<file path="src/rtl/priority_tagger.sv">
// priority_tagger: merges an HP and an NP valid/ready channel into one tagged
// stream with a starvation-limited fixed-priority arbiter. Stats: PRIO_TAGGER_STATS_EN.
module priority_tagger #(
  parameter int DW           = 33,
  parameter int STARVE_LIMIT = 4
) (
  input  logic          clk,
  input  logic          rst,
  input  logic [DW-2:0] hp_data_in,
  input  logic          hp_vld_i,
  output logic          hp_rdy_o,
  input  logic [DW-2:0] np_data_in,
  input  logic          np_vld_i,
  output logic          np_rdy_o,
  output logic [DW-1:0] data_out,
  output logic          vld_o,
  input  logic          rdy_i
`ifdef PRIO_TAGGER_STATS_EN
  ,
  output logic [15:0]   hp_cnt,
  output logic [15:0]   np_cnt
`endif
);

  localparam logic [7:0] LIM = 8'(STARVE_LIMIT);

  logic [DW-1:0] r_data;
  logic          r_vld;
  logic [7:0]    r_cnt;
  logic [7:0]    w_cnt_nxt;
  logic          w_load_en;
  logic          w_hp_win;
  logic          w_grant_hp;
  logic          w_grant_np;

  assign w_load_en  = !r_vld | rdy_i;
  // HP wins unless NP is waiting and the HP streak has hit the limit
  assign w_hp_win   = hp_vld_i & (!np_vld_i | (r_cnt < LIM));
  assign w_grant_hp = w_load_en & w_hp_win;
  assign w_grant_np = w_load_en & np_vld_i & !w_hp_win;

  assign hp_rdy_o = rst & w_grant_hp;
  assign np_rdy_o = rst & w_grant_np;
  assign data_out = r_data;
  assign vld_o    = r_vld;

  always_comb begin
    w_cnt_nxt = r_cnt;
    if (!np_vld_i || w_grant_np)
      w_cnt_nxt = 8'd0;
    else if (w_grant_hp)
      w_cnt_nxt = r_cnt + 8'd1;
  end

  always_ff @(posedge clk or negedge rst) begin
    if (!rst) begin
      r_vld  <= 1'b0;
      r_data <= '0;
      r_cnt  <= 8'd0;
    end else begin
      r_cnt <= w_cnt_nxt;
      if (w_load_en) begin
        r_vld <= w_grant_hp | w_grant_np;
        if (w_grant_hp)
          r_data <= {1'b1, hp_data_in};
        else if (w_grant_np)
          r_data <= {1'b0, np_data_in};
      end
    end
  end

`ifdef PRIO_TAGGER_STATS_EN
  logic [15:0] r_hp_cnt;
  logic [15:0] r_np_cnt;
  logic        w_xfer;

  assign w_xfer = r_vld & rdy_i;
  assign hp_cnt = r_hp_cnt;
  assign np_cnt = r_np_cnt;

  always_ff @(posedge clk or negedge rst) begin
    if (!rst) begin
      r_hp_cnt <= 16'd0;
      r_np_cnt <= 16'd0;
    end else if (w_xfer) begin
      if (r_data[DW-1] && r_hp_cnt != 16'hFFFF)
        r_hp_cnt <= r_hp_cnt + 16'd1;
      if (!r_data[DW-1] && r_np_cnt != 16'hFFFF)
        r_np_cnt <= r_np_cnt + 16'd1;
    end
  end
`endif

endmodule

</file>
<file path="config.mk">
export PLATFORM = ihp-sg13g2
export DESIGN_NAME = priority_tagger
export DESIGN_NICKNAME = d
export VERILOG_FILES = /design/src/rtl/priority_tagger.sv
export SDC_FILE = /design/constraint.sdc
export NUM_CORES = 1
export LEC_CHECK = 0
export ABC_AREA = 1
export CORE_MARGIN = 22
export CORE_UTILIZATION = 40
export DETAILED_ROUTE_END_ITERATION = 10
export DONT_BUFFER_PORTS = 1
export PLACE_DENSITY = 0.65
export SLEW_MARGIN = 10
export SYNTH_ARGS = -nofsm -noshare
export SYNTH_HDL_FRONTEND = slang
export SYNTH_SLANG_ARGS = --single-unit
</file>
<file path="constraint.sdc">
create_clock -name clk -period 1.05 [get_ports clk]
set_input_delay 0.21 -clock clk [delete_from_list [all_inputs] [get_ports clk]]
set_output_delay 0.21 -clock clk [all_outputs]
set_load 0.03 [all_outputs]
</file>
==> results of run 1 <==
[repair_timing]
item,CTS,global route
setup buffers,14,7
pin swaps,6,6
gates resized for setup,17,21
setup endpoints to repair,3,35
cloned,0,0
[kinds of logic (layout without fill, tap and decap cells)]
logic type | count (synthesis) | in the layout | share of synthesized area [%]
AND/OR/NAND/NOR | 153 | 153 | 36.83
AO/OA/AOI/OAI | 3 | 3 | 0.7317
XOR/XNOR | 2 | 2 | 0.7805
flip-flops | 42 | 42 | 55.32
buffers and inverters | 28 | 69 | 6.341
[report_power, final]
part | switching [mW] | total (mW) | internal [mW]
Clock | 0.374 | 0.706 | 0.332
Combinational | 0.227 | 0.468 | 0.241
Sequential | 0.293 | 2.74 | 2.44
Total | 0.893 | 3.91 | 3.02
[metrics by stage]
step                setup slack (ps)  area (um2)  utilization, %  power (mW)  instances
floorplan                     -8.908        3727               -       3.003        228
global placement              -42.29        3812           42.02       3.134        236
detailed placement            -51.38        3812           42.02       3.141        236
CTS                           -170.7        4142           45.66       3.869        264
global route                  -278.8        4367           48.14       4.059        269
finish                        -207.4        4367           48.14       3.912        269
[cell type report]
cell class / count / share of cell area [%]
clock buffers: 9 / 2.991
multi-input cells: 158 / 33.28
flip-flops and latches: 42 / 47.20
clock inverters: 6 / 0.7478
inverters: 6 / 0.7478
repair buffers: 48 / 15.04
[per-layer routing]
metal   up-vias  GRT usage (%)  part of all wire, %
Metal5        -              0                    0
Metal4        0              0                  1.4
Metal3       35          11.54                   48
Metal2      824          15.83                   51
Metal1      922              -                    -
[cells in the final DEF, fill, tap and decap left out, types with 3 or more instances in the layout]
cell      instances
nand4_1          33
inv_1            12
nor2b_1           5
nand2_1          35
buf_1            24
nand2_2           5
nor2_1            3
buf_16            3
nor2_2            4
dfrbpq_1         40
buf_4            11
buf_2             9
buf_8            10
nand3_1          67
[sequential cells by signal, summed over array words and instances, names as in the netlist]
register / count
data_out: 33
vld_o: 1
r_cnt: 8
[Yosys cell counts]
cell type,number
nand3_1,67
dfrbpq_1,42
nand2_1,38
nand4_1,33
buf_1,10
buf_2,8
nor2_1,7
inv_1,6
nor2b_1,5
buf_4,4
nand2_2,2
o21ai_1,2
xor2_1,2
a21oi_1,1
and2_1,1
[worst max-delay path by stage]
stage	startpoint	to	cells past startpoint
finish	r_cnt[7]	np_rdy_o	8
global route	r_cnt[6]	np_rdy_o	8
CTS	r_cnt[2]	hp_rdy_o	5
detailed placement	hp_vld_i	data_out[25]	4
global placement	hp_vld_i	data_out[14]	4
floorplan	vld_o	hp_rdy_o	5
==> impl_metrics.env, run 1 <==
export IMPL_holdPathStages=2
export IMPL_slowest_stage="dfrbpq_1"
export IMPL_start_util_pct=41.00
export IMPL_final_setup_worst_slack_ps=-207.4
export IMPL_rows=25
export IMPL_syn_nets=297
export IMPL_cp_cell_sequence="nor2_1, nand3_1, nand2_2, buf_1, buf_2, nand2_2, nand2_2, nor2_2"
export IMPL_clock_latency_ps=230
export IMPL_antenna_left=0
export IMPL_path_max_fanout=3
export IMPL_ys_top_cells_by_area="dfrbpq_1 55%, nand3_1 16%, nand4_1 9.7%"
export IMPL_grt_first_pass_wirelength_um=14150
export IMPL_die_w_um=140.4
export IMPL_rsz0062_at_grt="yes"
export IMPL_die_area_um2=19720
export IMPL_gp_congestion=0.5397
export IMPL_critPathMaxStageDelay_ps=190
export IMPL_setup_worst_path_class="register to output pin"
export IMPL_crit_buf_inv=2
export IMPL_hold_path_class="input port to register"
export IMPL_num_vias=1781
export IMPL_violations="setup timing"
export IMPL_antenna_found_initial=0
export IMPL_taps=0
export IMPL_hold_path_startpoint="np_vld_i"
export IMPL_leakagePower_nw=318.1
export IMPL_drt_iter0_markers=135
export IMPL_yosysTopAreaCell="dfrbpq_1"
export IMPL_core_region_area_um2=9072
export IMPL_fmax_mhz=795.3
export IMPL_crit_family="simple AND/OR/NAND/NOR gates"
export IMPL_finalCriticalPeriod_ps=1257
export IMPL_clk_pin_slew_worst_paths_ps=40
export IMPL_grt_usage_pct=6.718
export IMPL_ys_seq_elements=42
export IMPL_status="finished, violations left"
export IMPL_vdd_drop_max_v=0.005895
export IMPL_cts_tree="built"
export IMPL_ff_latch_area_um2=2061
export IMPL_drive_gt1_share_pct=16.73
export IMPL_worstPathArrival_ps=1050
export IMPL_grt_max_degree=44
export IMPL_fin_worst_skew_ps=5.864
export IMPL_endpoint_kind="output pin"
export IMPL_syn_inst=228
export IMPL_tns_ps=-2170
export IMPL_yosysUniqueCellTypes=15
export IMPL_synth_top_area_share_pct=55.32
export IMPL_min_to="r_cnt[2]"
export IMPL_finalCritPeriodShare_pct=119.8
export IMPL_grt_overflow=0
export IMPL_avgSynthCellArea_um2=16.31
export IMPL_cellPowerDensity_nw_per_um2=895.7
export IMPL_tightestPinTransition_ps=197.6
export IMPL_reg2reg_slack_ps=-140
export IMPL_multi_input_area_um2=1453
export IMPL_cp_common_cell="nand2_2"
export IMPL_h_tree_depth=3
export IMPL_drt_vias_per_instance=6.621
export IMPL_fp_dieH_um=140.4
export IMPL_cts_hold_fix_buffers=0
export IMPL_clock_path_buffers=2
export IMPL_grt_pass1_vias=1886
export IMPL_r2r_end="data_out[32]"
export IMPL_reg2reg_from="r_cnt[7]"
export IMPL_required_ps=840
export IMPL_dpl_hpwl_um=7401
export IMPL_drc=0
export IMPL_drv_fanout=0
export IMPL_first_pass_iters=4
export IMPL_io_pins=105
export IMPL_r2r_cells=11
export IMPL_setup_viol=35
export IMPL_routedLengthmetal2_um=4920
export IMPL_finalHoldViolCount=0
export IMPL_wl_per_cell_um=36.07
export IMPL_ys_seq_area_share_pct=55.32
export IMPL_diodes=0
export IMPL_drt_total_wl_um=9702
export IMPL_hold_slack_ps=71.23
export IMPL_drv_slew=0
export IMPL_syn_area_um2=3720
export IMPL_root_buffer="buf_4"
export IMPL_nNetsFinal=334
export IMPL_dr_wl_metal4_um=135
export IMPL_slew_headroom_pct=92.12
export IMPL_cts_made_buffers=9
export IMPL_yosys_warnings=1
export IMPL_routed_wl_metal3_um=4646
export IMPL_area_growth_syn_to_layout_pct=17.41
export IMPL_start_kind="register"
export IMPL_cts_sinks=42
export IMPL_io_buffers=0
export IMPL_cap_viol_max_count=0
export IMPL_fill_cells=536
Note: power is estimated with default switching activity, not from simulation.
==> run 2: changes to the inputs <==
--- a/config.mk
+++ b/config.mk
@@ -8,7 +8,10 @@
 export ABC_AREA = 1
+export CELL_PAD_IN_SITES_DETAIL_PLACEMENT = 0
+export CELL_PAD_IN_SITES_GLOBAL_PLACEMENT = 1
 export CORE_MARGIN = 22
 export CORE_UTILIZATION = 40
+export CTS_CLUSTER_DIAMETER = 80
 export DETAILED_ROUTE_END_ITERATION = 10
 export DONT_BUFFER_PORTS = 1
-export PLACE_DENSITY = 0.65
+export PLACE_DENSITY = 0.8
 export SLEW_MARGIN = 10
==> constraint.sdc (replaced) <==
create_clock -name clk -period 1.05 [get_ports clk]
set_input_delay 0.0525 -clock clk [delete_from_list [all_inputs] [get_ports clk]]
set_output_delay 0.0525 -clock clk [all_outputs]
set_load 0.03 [all_outputs]
==> run 2 against run 1 <==
  * The run ends with hold timing, fanout limit, setup timing unresolved
  * Largest power group unchanged
  * Highest routed layer unchanged
  * Combinational power is 28% higher
  * Setup slack better by 190 ps
  * Die area stayed put
  * Sequential power hardly changed
  * Wire length is 15% higher
  * Hold slack worse by 120 ps
  * Non-clock buffer count is 64 higher
==> impl_metrics.env, run 2 (synthesized netlist as in run 1, its figures left out) <==
export IMPL_switching_share_pct=23.70
export IMPL_io_buffers=0
export IMPL_post_route_util_pct=58.00
export IMPL_finalHoldViolCount=33
export IMPL_fmax_mhz=939.2
export IMPL_power_frac_comb_pct=14.8
export IMPL_routed_wl_metal3_um=4584
export IMPL_diodes=0
export IMPL_finalCriticalPeriod_ps=1065
export IMPL_routedLengthmetal2_um=6372
export IMPL_clkPwrFrac_pct=17.8
export IMPL_cap_viol_max_count=0
export IMPL_clock_path_buffers=2
export IMPL_required_ps=1160
export IMPL_vdd_drop_max_v=0.005809
export IMPL_grt_pass1_vias=2198
export IMPL_placed_area_um2=3749
export IMPL_start_util_pct=41.00
export IMPL_area_growth_syn_to_layout_pct=41.46
export IMPL_h_tree_depth=3
export IMPL_largest_reg_flops=33
export IMPL_seq_power_share_pct=67.4
export IMPL_cellPowerDensity_nw_per_um2=772.1
export IMPL_hold_path_class="input port to register"
export IMPL_final_common_cell="nand3_1"
export IMPL_first_pass_iters=4
export IMPL_die_w_um=140.4
export IMPL_antenna_found_initial=0
export IMPL_cts_tree="built"
export IMPL_cts_sinks=42
export IMPL_fin_worst_skew_ps=5.005
export IMPL_final_setup_worst_slack_ps=-14.74
export IMPL_path_max_fanout=8
export IMPL_clock_latency_ps=230
export IMPL_worstPathArrival_ps=1180
export IMPL_tns_ps=-14.74
export IMPL_dr_wl_metal4_um=247
export IMPL_tightestPinTransition_ps=185.1
export IMPL_setup_viol=1
export IMPL_endpoint_kind="register"
export IMPL_layout_common_cells="67 x nand3_1, 65 x dlygate4sd3_1, 39 x dfrbpq_1"
export IMPL_p_int_mw=3.099
export IMPL_drt_total_wl_um=11200
export IMPL_dp_cells=234
export IMPL_core_region_area_um2=9072
export IMPL_grt_usage_pct=7.879
export IMPL_drive_gt1_share_pct=12.31
export IMPL_fp_dieH_um=140.4
export IMPL_drv_slew=0
export IMPL_status="finished, violations left"
export IMPL_nNetsFinal=398
export IMPL_clk_pin_slew_worst_paths_ps=50
export IMPL_hold_slack_ps=-45.99
export IMPL_die_area_um2=19720
export IMPL_drt_iter0_markers=194
export IMPL_grt_overflow=0
export IMPL_taps=0
export IMPL_antenna_left=0
export IMPL_wl_per_cell_um=33.65
export IMPL_start_kind="register"
export IMPL_grt_max_degree=44
export IMPL_slew_headroom_pct=92.62
export IMPL_rsz0062_at_grt="yes"
export IMPL_highest_layer="Metal4"
export IMPL_leakagePower_nw=279.6
export IMPL_io_pins=105
export IMPL_finalCritPeriodShare_pct=101.4
export IMPL_stdcell_area_um2=5262
export IMPL_root_buffer="buf_4"
export IMPL_gp_congestion=0.5509
export IMPL_violations="hold timing, fanout limit, setup timing"
export IMPL_dpl_hpwl_um=7206
export IMPL_rows=25
export IMPL_grt_first_pass_wirelength_um=16570
export IMPL_drc=0
export IMPL_drv_fanout=1
export IMPL_p_switching_mw=0.9628
export IMPL_num_vias=2152
export IMPL_final_cells=333
export IMPL_drt_vias_per_instance=6.462
export IMPL_cts_made_buffers=9
export IMPL_setup_worst_path_class="register to register"
==> run 2: cell count changes in the layout (fill, tap and decap cells not counted), sizes merged <==
cell,before,now
buf,57,56
dlygate4sd3,0,65
==> run 2: critical path, stage by stage, from the launching register on <==
cell	delay, ps
dfrbpq_2	190
nor2_2	60
nand3_1	110
nand2_2	70
buf_1	80
buf_1	90
buf_4	130
nand4_1	150
nand3_1	80
==> run 2: path summary, 6_finish.rpt <==
kind | cells past startpoint | to | slack [ps] | from
min reg2reg | 1 | r_cnt[7] | 290 | r_cnt[7]
max reg2reg | 8 | data_out[19] | -10 | r_cnt[7]
min in group asynchronous | 1 | r_cnt[7] | 40 | rst
max | 8 | data_out[19] | -10 | r_cnt[7]
max in group asynchronous | 1 | data_out[20] | 980 | rst
min | 2 | data_out[27] | -50 | hp_vld_i
==> run 2: cell type report <==
| cell class | count | area (um2) |
|---|---|---|
| Sequential cell | 42 | 2063 |
| Inverter | 6 | 32.66 |
| Timing Repair Buffer | 112 | 1560 |
| Clock inverter | 6 | 32.66 |
| Multi-Input combinational cell | 158 | 1442 |
| Clock buffer | 9 | 130.6 |
| Fill cell | 480 | 3810 |
==> run 2: per-layer routing <==
metal | GRT usage, % | vias up
Metal1 | - | 1046
Metal2 | 21.67 | 1047
Metal3 | 11.19 | 59
Metal4 | 0 | 0
Metal5 | 0 | -
==> run 2: through the flow <==
step | setup slack [ps] | total power, mW
finish | -14.74 | 4.063
global route | -73.31 | 4.208
CTS | -24.94 | 4.020
detailed placement | -39.66 | 3.121
global placement | -37.36 | 3.109
floorplan | 85.52 | 3.002
==> run 2: repair_timing <==
item / in CTS / in global routing
resized for setup: 6 / 22
setup buffers: 19 / 3
hold buffers: 65 / 1
endpoints found under the hold margin: 77 / 73
pin swaps: 6 / 9
endpoints found under the setup margin: 25 / 35
==> run 2: power by group through the flow <==
stage | Combinational, mW | Clock, mW | Sequential [mW]
6_report | 0.601 | 0.723 | 2.74
3_5_place_dp | 0.354 | 0 | 2.77
5_1_grt | 0.655 | 0.796 | 2.76
3_3_place_gp | 0.343 | 0 | 2.77
4_1_cts | 0.534 | 0.742 | 2.74
2_1_floorplan | 0.284 | 0 | 2.72
